==> src/rtl/weight_dma_loader.sv <==
// Weight FIFO write-side loader: packs a byte stream into 24-bit words
// and writes them to the selected weight buffer.
module weight_dma_loader #(
    parameter int DATA_WIDTH     = 24,
    parameter int BYTES_PER_WORD = 3,
    parameter int CNT_WIDTH      = 13
) (
    input  logic                  clk,
    input  logic                  rst,
    input  logic                  start,
    input  logic                  buf_sel_in,
    input  logic [CNT_WIDTH-1:0]  num_words,
    input  logic                  abort,
    input  logic                  s_valid,
    input  logic [7:0]            s_data,
    output logic                  s_ready,
    output logic                  wr_en,
    output logic [DATA_WIDTH-1:0] wr_data,
    output logic                  wt_buf_sel,
    input  logic                  fifo_wr_full,
    output logic                  busy,
    output logic                  done,
    output logic [CNT_WIDTH-1:0]  words_written
);

    localparam int IDX_W =
        (BYTES_PER_WORD > 1) ? $clog2(BYTES_PER_WORD) : 1;
    localparam logic [IDX_W-1:0] LAST_IDX =
        IDX_W'(BYTES_PER_WORD - 1);

    typedef enum logic [1:0] {
        IDLE,
        COLLECT,
        WRITE,
        DONE
    } state_t;

    state_t                state_q, state_d;
    logic [DATA_WIDTH-1:0] pack_q, pack_d;
    logic [IDX_W-1:0]      idx_q, idx_d;
    logic [CNT_WIDTH-1:0]  target_q, target_d;
    logic [CNT_WIDTH-1:0]  count_q, count_d;
    logic [CNT_WIDTH-1:0]  count_inc;
    logic                  sel_q, sel_d;

    assign count_inc = count_q + 1'b1;

    always_comb begin
        state_d  = state_q;
        pack_d   = pack_q;
        idx_d    = idx_q;
        target_d = target_q;
        count_d  = count_q;
        sel_d    = sel_q;
        s_ready  = 1'b0;
        wr_en    = 1'b0;
        done     = 1'b0;
        unique case (state_q)
            IDLE: begin
                if (start) begin
                    sel_d    = buf_sel_in;
                    target_d = num_words;
                    count_d  = '0;
                    idx_d    = '0;
                    pack_d   = '0;
                    state_d  = (num_words == '0) ? DONE : COLLECT;
                end
            end
            COLLECT: begin
                s_ready = 1'b1;
                if (abort) begin
                    state_d = IDLE;
                    idx_d   = '0;
                end else if (s_valid) begin
                    pack_d[{idx_q, 3'b000} +: 8] = s_data;
                    if (idx_q == LAST_IDX) begin
                        idx_d   = '0;
                        state_d = WRITE;
                    end else begin
                        idx_d = idx_q + 1'b1;
                    end
                end
            end
            WRITE: begin
                // Write strobe follows the full flag combinationally.
                if (abort) begin
                    state_d = IDLE;
                end else if (!fifo_wr_full) begin
                    wr_en   = 1'b1;
                    count_d = count_inc;
                    idx_d   = '0;
                    state_d = (count_inc == target_q) ? DONE : COLLECT;
                end
            end
            DONE: begin
                done    = 1'b1;
                state_d = IDLE;
            end
            default: state_d = IDLE;
        endcase
    end

    always_ff @(posedge clk) begin
        if (rst) begin
            state_q  <= IDLE;
            pack_q   <= '0;
            idx_q    <= '0;
            target_q <= '0;
            count_q  <= '0;
            sel_q    <= 1'b0;
        end else begin
            state_q  <= state_d;
            pack_q   <= pack_d;
            idx_q    <= idx_d;
            target_q <= target_d;
            count_q  <= count_d;
            sel_q    <= sel_d;
        end
    end

    assign busy          = (state_q != IDLE);
    assign wr_data       = pack_q;
    assign wt_buf_sel    = sel_q;
    assign words_written = count_q;

endmodule

==> config.mk <==
export PLATFORM = asap7
export DESIGN_NAME = weight_dma_loader
export DESIGN_NICKNAME = d
export VERILOG_FILES = /design/src/rtl/weight_dma_loader.sv
export SDC_FILE = /design/constraint.sdc
export NUM_CORES = 1
export LEC_CHECK = 0
export BUFFER_PORTS_ARGS = -buffer_cell BUFx4_ASAP7_75t_R
export CORE_MARGIN = 3
export CORE_UTILIZATION = 40
export CORNER = BC
export DETAILED_ROUTE_END_ITERATION = 7
export MAX_ROUTING_LAYER = M5
export PLACE_DENSITY = 0.69
export SLEW_MARGIN = 20
export SYNTH_ARGS = -nofsm -noshare
export SYNTH_HDL_FRONTEND = slang
export SYNTH_SLANG_ARGS = --single-unit
==> constraint.sdc <==
# times in ps, capacitances in fF
create_clock -name clk -period 210 [get_ports clk]
set_input_delay 0 -clock clk [delete_from_list [all_inputs] [get_ports clk]]
set_output_delay 0 -clock clk [all_outputs]
set_load 5 [all_outputs]
Yosys cells after proc, flatten, opt, wreduce, memory -nomap -nowiden
Cells that the tools add are included.

RAM bits: 0. Bits in latches: 0. Input port bits: 28. Memories kept: 0. Bits in read-only memories: 0. Register bits: 55.

Magnitude comparators: 0. Multiplexer cells: 30. Bitwise gates (word level): 0. Shift operators: 2. Eq/ne operators: 13. Reduce and logical (&&, ||, !) cells: 11. $mul: 0. Div/mod/pow operators: 0. Add/sub/neg operators: 3.

Operators by type and width (count): $mux W24 (3); $pmux W24 S2 (1); $mux W13 (3); $mux W2 (14); $pmux W13 S2 (1); $bwmux W24 (1); $shift A8 B7 Y24 const A (1); $shiftx A8 B7 Y24 (1); $add A13 B1 Y13 const B (1); $eq A13 B13 Y1 (1); $logic_not A13 Y1 (1); $reduce_and A4 Y1 (3); $ne A2 B2 Y1 const B (5); $ne A3 B3 Y1 const B (3); $pmux W2 S4 (1); $neg A5 Y7 (1); $eq A2 B2 Y1 const B (3); $pmux W2 S3 (1); $reduce_bool A2 Y1 (3); $mux W1 (5); $reduce_and A5 Y1 (1); $reduce_bool A3 Y1 (1); $add A2 B1 Y2 const B (1); $eq A2 B1 Y1 const B (1); 2 further kinds (2).

Longest topological paths before layout
Gate-level depths: netlist (run 1).

Depth in word-level cells: 6. Mapped depth: 8. Gate-level depth less buffers: 6.

Least setup slack after synthesis (run 1)
Ideal clock, no wire load.

Kind: reg-to-reg. From: register count_q[2] (netlist: words_written[2]). To: register state_q[1]. Data required time: 195.0 ps. Path slack: -13.0 ps. Stages on the path, launching flop included: 9. Arrival time: 208.0 ps. Cell sequence: DFFHQNx1 > BUFx6f > OR4x1 > BUFx6f > OR3x2 > XNOR2x2 > AND4x1 > AND5x1 > AO21x2.

Word-level cells in the longest chain between the ends: 6.

Ends and longest elaborated chain: from (decl) (line 42) `logic [CNT_WIDTH-1:0] count_q, count_d;`; from (signal assigned) (line 116) `count_q <= count_d;`; $add A13 B1 Y13 (line 46) `assign count_inc = count_q + 1'b1;`; $eq A13 B13 Y1 (line 92) `state_d = (count_inc == target_q) ? DONE : COLLECT;`; $mux W2 (line 92); $mux W2 (line 88) `end else if (!fifo_wr_full) begin`; $mux W2 (line 86) `if (abort) begin`; $pmux W2 S4 (line 58) `unique case (state_q)`; to (signal assigned) (line 112) `state_q <= state_d;`; to (decl) (line 38) `state_t state_q, state_d;`.

Every way passes these cells. The select of a mux whose other input is x is not followed. A chain may end at the register's enable or synchronous reset.

Final worst setup path (run 1)
From: register count_q[1] (netlist: words_written[1]). To: register state_q[1].

Same word-level chain as after synthesis.

==> reports/summary.txt, run 1 <==
Outcome = completed
Die area = 271 µm²
Startpoint Class = flop
Synthesized area per cell = 0.125 µm²
Final worst slack = 4.14 ps
Setup TNS = 0 ps
Fin crit share = 0.980
Leading cell type in the layout, fill and taps excluded = BUFx2
Fin. Hold Viols = 0
Worst Skew = 5.22 ps
Layout Cells excl Fill = 575
Fmax achieved = 4860 MHz
Post-Route WL = 1130 µm
Yosys cell types = 37
GPL Wtd Cong = 0.549
Worst Tran Pin Value = 80.8 ps
Max Cap Viol = 0
Total power = 0.00108 W
PortBufs = 69
Ys Warns = 1
Drt wl/cell = 1.97 µm
Final core occ = 0.577
CP max stage cell = DFFHQNx1
CP cell instances = BUFx3 > XNOR2x2 > XNOR2x2 > AND4x1 > AND4x1 > AND5x1 > AO21x2
Hold Path Class = primary input to flop
VDD IR-drop max = 7.99 mV
Layout net count = 528
Peak fanout along the critical path = 6
M3 wire len = 541 µm
Vias in the first global route = 3338
CP peak stage delay = 45 ps
First-pass GRT wire length = 1720 µm
M2 Wirelength = 406 µm
Detail-routed via count per cell = 6.15
CTS Buf Count = 5
Xor/xnor share of the synthesized area = 0.0706
Worst Path Class, Setup = flop to flop
Total number of vias = 3534
Synthesized instance count = 350
Worst Setup End Kind = flop
Share of layout cells above drive strength 1 = 0.527
Boundary Pins = 70
Area share of fa/ha/maj cells after synthesis = 0
Row count = 37
Diodes inserted = 0
H-tree depth = 2
Root Buffer = BUFx2
Clock power share = 0.287
Die width = 16.5 µm
Clock-pin slew on the worst setup and hold paths = 41 ps
Core area = 104 µm²
Top cell type's share of synthesized area = 0.366
Post-synthesis simple-gate area fraction = 0.260
Post-synthesis sequential area ratio = 0.366
Psw = 0.000308 W
Flops & latches, synth = 55
Max_slew headroom = 0.748
Combinational power share = 0.296
Fillers = 532
Clock Tree Buf Depth = 2
Final min period = 206 ps
Largest cells by area after synthesis = DFFHQNx1 (37%), NAND2x1 (5.8%), INVx1 (5.2%), OA211x2 (5.1%), AO22x1 (4.8%)
Final setup vio count = 0
Post-synthesis compound-gate area fraction = 0.212
Clock latency on the worst-skew pair = 46 ps
Layout area overhead = 37.2%
Largest net degree at the start of global routing = 25
Die H = 16.5 µm
Initial Utilization = 0.421
Synth area leader = DFFHQNx1
LEAKAGE = 41.8 nW
WP data required = 247 ps
P per Cell Area = 17900 nW/µm²
Arrival @ worst endpoint = 242 ps
Largest delay share family, worst path = simple AND/OR/NAND/NOR gates
# DRC = 0
Grt ovf = 0
Reg power frac = 0.417
TritonCTS clock tree = done
Clock Sink Count = 55
Detailed Place HPWL = 860 µm
Slew Limit Fails = 0
Sw Ratio = 0.287
Largest family of logic cells by synthesized area = simple AND/OR/NAND/NOR gates
RSZ-0062 raised after global routing = yes
Initial DRC count = 72
Most frequent cells in the layout = BUFx2 (72), BUFx4 (69), DFFHQNx1 (55)
Total GRT Usage = 0.0637
Placed cells = 499
M4 routed WL = 148 µm
Syn Nets = 378
Total iterations of the first detailed-routing run = 2
Antenna-violating nets left = 0
Mapped cell area = 43.8 µm²
Int Power = 0.000767 W
Pre-CTS WS = 2.43 ps
CP Buf/Inv Count = 1
## worst register-to-register path, stage by stage (launching register included)
cell and delay (ps):
DFFHQNx1 45, BUFx3 19, XNOR2x2 27, XNOR2x2 20, AND4x1 22, AND4x1 22
AND5x1 28, AO21x2 15
## final cells by class
| type | count | area [µm²] | area share |
|---|---|---|---|
| Inverter | 53 | 2.35 | 0.0391 |
| Tap cell | 74 | 2.16 | 0.0359 |
| Clock inverter | 1 | 0.117 | 0.00194 |
| Sequential cell | 55 | 16.0 | 0.267 |
| Multi-Input combinational cell | 222 | 23.8 | 0.396 |
| Timing Repair Buffer | 163 | 14.4 | 0.240 |
| Clock buffer | 7 | 1.24 | 0.0206 |
## metal layers
layer	vias to the layer above	track usage	part of all wire
M1	1459	-	-
M2	1863	0.100	0.36
M3	183	0.0982	0.48
M4	29	0.0279	0.13
M5	0	0.0113	0.030
M6	0	-	0
M7	-	-	0
## timing repair
action | in CTS | in global routing
resized for setup | 1 | 2
hold buffers | 55 | 12
endpoints found under the hold margin | 49 | 12
pin swaps | 2 | 3
setup buffers | 1 | 0
endpoints found under the setup margin | 2 | 2
## power by group through the flow
stage	combinational (W)	sequential [W]	clock [W]
after global placement	0.000284	0.000464	0
after floorplan	0.000218	0.000458	0
final	0.000318	0.000448	0.000309
after global routing	0.000332	0.000450	0.000322
after detailed placement	0.000284	0.000464	0
after CTS	0.000314	0.000448	0.000312
## Yosys cell counts (all sizes together)
master	count
INV	53
XOR2	3
AO21	12
NOR2	18
OAI22	1
NAND2	29
OR4	6
DFFHQN	55
AO22	16
OA21	15
AND5	2
OR3	22
OR5	1
BUF	20
AND3	9
AOI211	3
AO221	1
OR2	9
AND2	20
XNOR2	16
AOI21	9
NOR3	1
OA211	19
NAND3	1
AND4	5
OA22	1
OAI21	3
## sequential cells by signal, summed over array words and instances, names as in the netlist
name / count
wt_buf_sel: 1
state_q: 2
wr_data: 24
idx_q: 2
words_written: 13
target_q: 13
## final timing paths
| check | from | endpoint | slack, ps | cells after the start |
|---|---|---|---|---|
| max | words_written[1] | state_q[1] | 4 | 7 |
| min reg2reg | words_written[12] | words_written[12] | 50 | 1 |
| min | s_valid | idx_q[1] | 5 | 5 |
| max reg2reg | words_written[1] | state_q[1] | 4 | 7 |
## kinds of logic (layout without fill, tap and decap cells)
| family | Yosys count | count (layout) |
|---|---|---|
| AO/OA/AOI/OAI | 80 | 80 |
| XOR/XNOR | 19 | 19 |
| buffers and inverters | 73 | 224 |
| flip-flops | 55 | 55 |
| AND/OR/NAND/NOR | 123 | 123 |
## per-stage QoR
stage	cell area (µm²)	hold WS, ps
4_1_cts	59.2	0.0599
2_1_floorplan	43.8	1.02
3_5_place_dp	53.7	20.9
5_1_grt	60.1	2.25
3_3_place_gp	53.7	21.8
6_report	60.1	4.60
(Power assumes the default switching activity.)
==> run 2: changes to the inputs <==
CORE_UTILIZATION = 30   (was 40)
PLACE_DENSITY = 0.56   (was 0.69)
==> run 2 against run 1 <==
Sequential power barely moved. Wire length is 0.44% higher. Cell count decreased by 0.52%. Largest power group unchanged. Highest routed layer unchanged.
==> reports/summary.txt, run 2 (synthesis gave the netlist of run 1 again) <==
Leading cell type in the layout, fill and taps excluded = BUFx4
Fmax achieved = 4900 MHz
CP max stage cell = OR4x2
Uppermost layer routed = M5
Largest register FFs = 24
Row count = 43
Die H = 18.1 µm
GPL Wtd Cong = 0.589
RSZ-0062 raised after global routing = no
Clock Tree Buf Depth = 2
Vias in the first global route = 3246
Post-Route WL = 1140 µm
Sw Ratio = 0.297
Reg2Reg Depth = 6
Die width = 18.1 µm
Psw = 0.000294 W
Design area = 58.9 µm²
Startpoint Class = flop
Combinational power share = 0.310
Largest delay share family, worst path = simple AND/OR/NAND/NOR gates
Clock-pin slew on the worst setup and hold paths = 22 ps
Worst Skew = 3.59 ps
Arrival @ worst endpoint = 242 ps
Diodes inserted = 0
Total iterations of the first detailed-routing run = 3
Fin Hold WS = 2.40 ps
Reg power frac = 0.454
Detail-routed via count per cell = 5.94
CP Buf/Inv Count = 0
Total number of vias = 3397
Worst Path Class, Setup = flop to flop
LEAKAGE = 40.5 nW
Hold Path Class = primary input to flop
PortBufs = 69
Worst Tran Pin Value = 102 ps
Placement Cell Area = 54.0 µm²
Outcome = completed
Share of layout cells above drive strength 1 = 0.512
Final min period = 204 ps
P per Cell Area = 16800 nW/µm²
TritonCTS clock tree = done
Max Cap Viol = 0
Detailed Place HPWL = 892 µm
Antenna-violating nets left = 0
Boundary Pins = 70
Worst r2r src = words_written[0]
Worst Hold Launch = start
CP peak stage delay = 41 ps
Clock power share = 0.236
# DRC = 0
Layout net count = 513
Initial DRC count = 62
First-pass GRT wire length = 1720 µm
Core area = 140 µm²
Drt wl/cell = 1.98 µm
Reg2reg setup slack = 6 ps
Final setup vio count = 0
Max_slew headroom = 0.682
R2r endpoint = state_q[1]
Fin. Hold Viols = 0
CP cell instances = OR4x2 > OR3x2 > XNOR2x2 > AND4x1 > AND5x1 > AO21x2
Hold Path Depth = 5
Initial Utilization = 0.313
Root Buffer = BUFx4
WP data required = 248 ps
H-tree depth = 2
Worst Setup End Kind = flop
Int Power = 0.000697 W
M4 routed WL = 129 µm
Clock latency on the worst-skew pair = 46 ps
Min-Delay Endpoint = state_q[0]
Slew Limit Fails = 0
Layout area overhead = 34.4%
CTS Buf Count = 5
M3 wire len = 506 µm
Grt ovf = 0
VDD IR-drop max = 5.60 mV
Most frequent cells in the layout = BUFx4 (74), DFFHQNx1 (54), BUFx2 (52)
Largest net degree at the start of global routing = 25
Die area = 327 µm²
M2 Wirelength = 474 µm
Clock Sink Count = 55
Peak fanout along the critical path = 6
Fin crit share = 0.971
Total GRT Usage = 0.0539
[run 2: repair_timing]
| item | CTS | global route |
|---|---|---|
| endpoints found under the hold margin | 49 | 0 |
| hold buffers | 52 | 0 |
| setup buffers | 1 | 0 |
| setup endpoints to repair | 2 | 0 |
| gates resized for setup | 3 | 0 |
[run 2: worst reg2reg max path, stage by stage, from the launching register on]
cell and delay (ps):
DFFHQNx1 41, OR4x2 41, OR3x2 31, XNOR2x2 22
AND4x1 19, AND5x1 27, AO21x2 16
[run 2: how the worst max path moves through the flow]
stage,from,to,cells after the start
after global placement,words_written[3],state_q[1],6
after detailed placement,words_written[3],state_q[1],6
final,words_written[0],state_q[1],6
after CTS,state_q[1],wr_en,4
after floorplan,words_written[2],state_q[1],8
after global routing,words_written[0],state_q[1],6
[run 2: layout make-up]
| type | instances | area (µm²) |
|---|---|---|
| inverter | 53 | 2.35 |
| clock buffer | 7 | 0.860 |
| fill | 714 | 80.9 |
| sequential | 55 | 16.1 |
| clock inverter | 1 | 0.0729 |
| timing repair buffer | 148 | 13.3 |
| tap | 86 | 2.51 |
| multi-input combinational | 222 | 23.8 |
[run 2: routing by layer]
layer / global-route usage / up-vias
M7: - / -
M6: - / 0
M5: 0.00727 / 0
M4: 0.0248 / 31
M3: 0.0770 / 129
M2: 0.0928 / 1809
M1: - / 1428
[run 2: through the flow]
stage | instances | TNS (ps) | util | setup WS (ps) | total power (W)
6_report | 572 | 0 | 0.421 | 6.01 | 0.000991
4_1_cts | 572 | 0 | 0.421 | 5.89 | 0.000996
3_5_place_dp | 511 | -10.5 | 0.386 | -10.5 | 0.000751
3_3_place_gp | 511 | -8.46 | 0.386 | -8.46 | 0.000751
2_1_floorplan | 350 | -9.57 | - | -9.57 | 0.000677
5_1_grt | 572 | 0 | 0.421 | 1.50 | 0.00102
[run 2: power groups by stage]
stage	combinational (W)	sequential (W)	clock, W
final	0.000307	0.000449	0.000234
after global routing	0.000321	0.000451	0.000248
after CTS	0.000309	0.000450	0.000238
after detailed placement	0.000285	0.000465	0
after global placement	0.000285	0.000465	0
after floorplan	0.000218	0.000458	0
==> run 3: changes to the inputs <==
CORE_UTILIZATION = 50   (was 30)
PLACE_DENSITY = 0.82   (was 0.56)
RECOVER_POWER = 100   (was default)
SLEW_MARGIN = 40   (was 20)
==> run 3 against run 2 <==
Count of clock-buffer cells in the layout fell by 2. Clock power shrank 15%. Via count grew 7.9%. Critical endpoint unchanged. Cell count decreased by 0.52%. Combinational power grew 6%. Critical path type unchanged. Highest routed layer unchanged. The run now ends with setup timing unresolved. Global-route usage grew 2.1 points. Sequential share of layout area shrank 0.29 points.
==> reports/summary.txt, run 3 (synthesis gave the netlist of run 1 again) <==
Initial Utilization = 0.529
First-pass GRT wire length = 1750 µm
Worst Setup End Kind = flop
Vias in the first global route = 3445
Initial DRC count = 67
Fin. Hold Viols = 0
Layout Cells excl Fill = 569
Clock-pin slew on the worst setup and hold paths = 41 ps
RSZ-0062 raised after global routing = yes
Worst Skew = 5.11 ps
M4 routed WL = 117 µm
CTS Buf Count = 5
Grt ovf = 0
Hold Path Class = primary input to flop
Boundary Pins = 70
Failing checks = setup timing
P per Cell Area = 16400 nW/µm²
Outcome = finished, violations left
Psw = 0.000321 W
Worst Tran Pin Value = 80.3 ps
Most frequent cells in the layout = BUFx2 (72), BUFx4 (69), DFFHQNx1 (53)
Peak fanout along the critical path = 6
Layout area overhead = 36.0%
Post-Route WL = 1180 µm
Clock Tree Buf Depth = 2
Drt wl/cell = 2.08 µm
Die area = 236 µm²
Total number of vias = 3665
Slew Limit Fails = 0
Detailed Place HPWL = 854 µm
Final worst slack = -0.368 ps
PortBufs = 69
Clock latency on the worst-skew pair = 46 ps
Final min period = 210 ps
Diodes inserted = 0
Detail-routed via count per cell = 6.44
Layout net count = 530
Leading cell type in the layout, fill and taps excluded = BUFx2
CP cell instances = OR4x2 > OR3x2 > XNOR2x2 > AND4x1 > AND5x1 > AO21x2
Fin Hold WS = 3.47 ps
GPL Wtd Cong = 0.598
M2 Wirelength = 400 µm
Largest register FFs = 24
Sw Ratio = 0.329
# DRC = 0
Max_slew headroom = 0.749
Die H = 15.4 µm
Startpoint Class = flop
Total GRT Usage = 0.0750
Int Power = 0.000656 W
Arrival @ worst endpoint = 248 ps
Share of layout cells above drive strength 1 = 0.531
CP peak stage delay = 44 ps
WP data required = 248 ps
Placed cells = 495
Fmax achieved = 4750 MHz
Combinational power share = 0.334
Reg power frac = 0.462
Worst Path Class, Setup = flop to flop
Root Buffer = BUFx2
Core area = 82.8 µm²
Clock power share = 0.204
Max Cap Viol = 0
Fin crit share = 1.00
LEAKAGE = 41.3 nW
Row count = 33
Antenna-violating nets left = 0
VDD IR-drop max = 5.79 mV
Die width = 15.4 µm
M3 wire len = 595 µm
CP max stage cell = DFFHQNx1
Largest net degree at the start of global routing = 25
Final setup vio count = 1
Total iterations of the first detailed-routing run = 2
Clock Sink Count = 55
H-tree depth = 2
TritonCTS clock tree = done
-- run 3: worst max-delay path, delay by kind of cell (launching register included) --
family | cells | cell delay [ps]
xor+xnor | 1 | 22
simple gates | 4 | 120
flops | 1 | 44
compound gates | 1 | 16
-- run 3: per-layer routing --
layer	part of all wire	up-vias	GRT usage
M7	0	-	-
M4	0.099	56	0.0236
M3	0.50	207	0.123
M2	0.34	1940	0.111
M1	-	1462	-
M5	0.058	0	0.0214
M6	0	0	-
-- run 3: cell type report --
cell class                      instances  area [µm²]
Inverter                               53        2.35
Fill cell                             389        23.2
Clock buffer                            5       0.365
Tap cell                               66        1.92
Timing Repair Buffer                  165        14.5
Clock inverter                          3       0.554
Sequential cell                        55        16.1
Multi-Input combinational cell        222        23.8
-- run 3: final timing paths --
check	startpoint	endpoint	slack (ps)	cells after the start
worst max register to register	words_written[1]	state_q[1]	-0.4	6
worst min-delay path	abort	state_q[0]	3	5
worst max-delay path	words_written[1]	state_q[1]	-0.4	6
worst min register to register	words_written[12]	words_written[12]	49	1
-- run 3: repair_timing --
action                                 4_1_cts  5_1_grt
setup buffers                                0        1
endpoints found under the hold margin       49        6
pin swaps                                    0        2
hold buffers                                59        6
resized for setup                            2        2
cloned                                       0        0
setup endpoints to repair                    1        6
-- run 3: through the flow --
stage / util / total power (W) / setup WS, ps / TNS [ps] / cell area, µm²
after floorplan: - / 0.000677 / -9.57 / -9.57 / 43.8
after global placement: 0.650 / 0.000748 / 3.72 / 0 / 53.8
after detailed placement: 0.650 / 0.000750 / 3.09 / 0 / 53.8
after CTS: 0.713 / 0.000964 / 0.188 / 0 / 59.0
after global routing: 0.720 / 0.00100 / -2.25 / -2.25 / 59.6
final: 0.720 / 0.000977 / -0.368 / -0.368 / 59.6
-- run 3: power groups by stage --
stage | sequential (W) | clock, W | combinational [W]
floorplan | 0.000458 | 0 | 0.000218
global placement | 0.000465 | 0 | 0.000283
detailed placement | 0.000465 | 0 | 0.000285
CTS | 0.000451 | 0.000198 | 0.000316
global route | 0.000453 | 0.000210 | 0.000338
finish | 0.000451 | 0.000199 | 0.000326
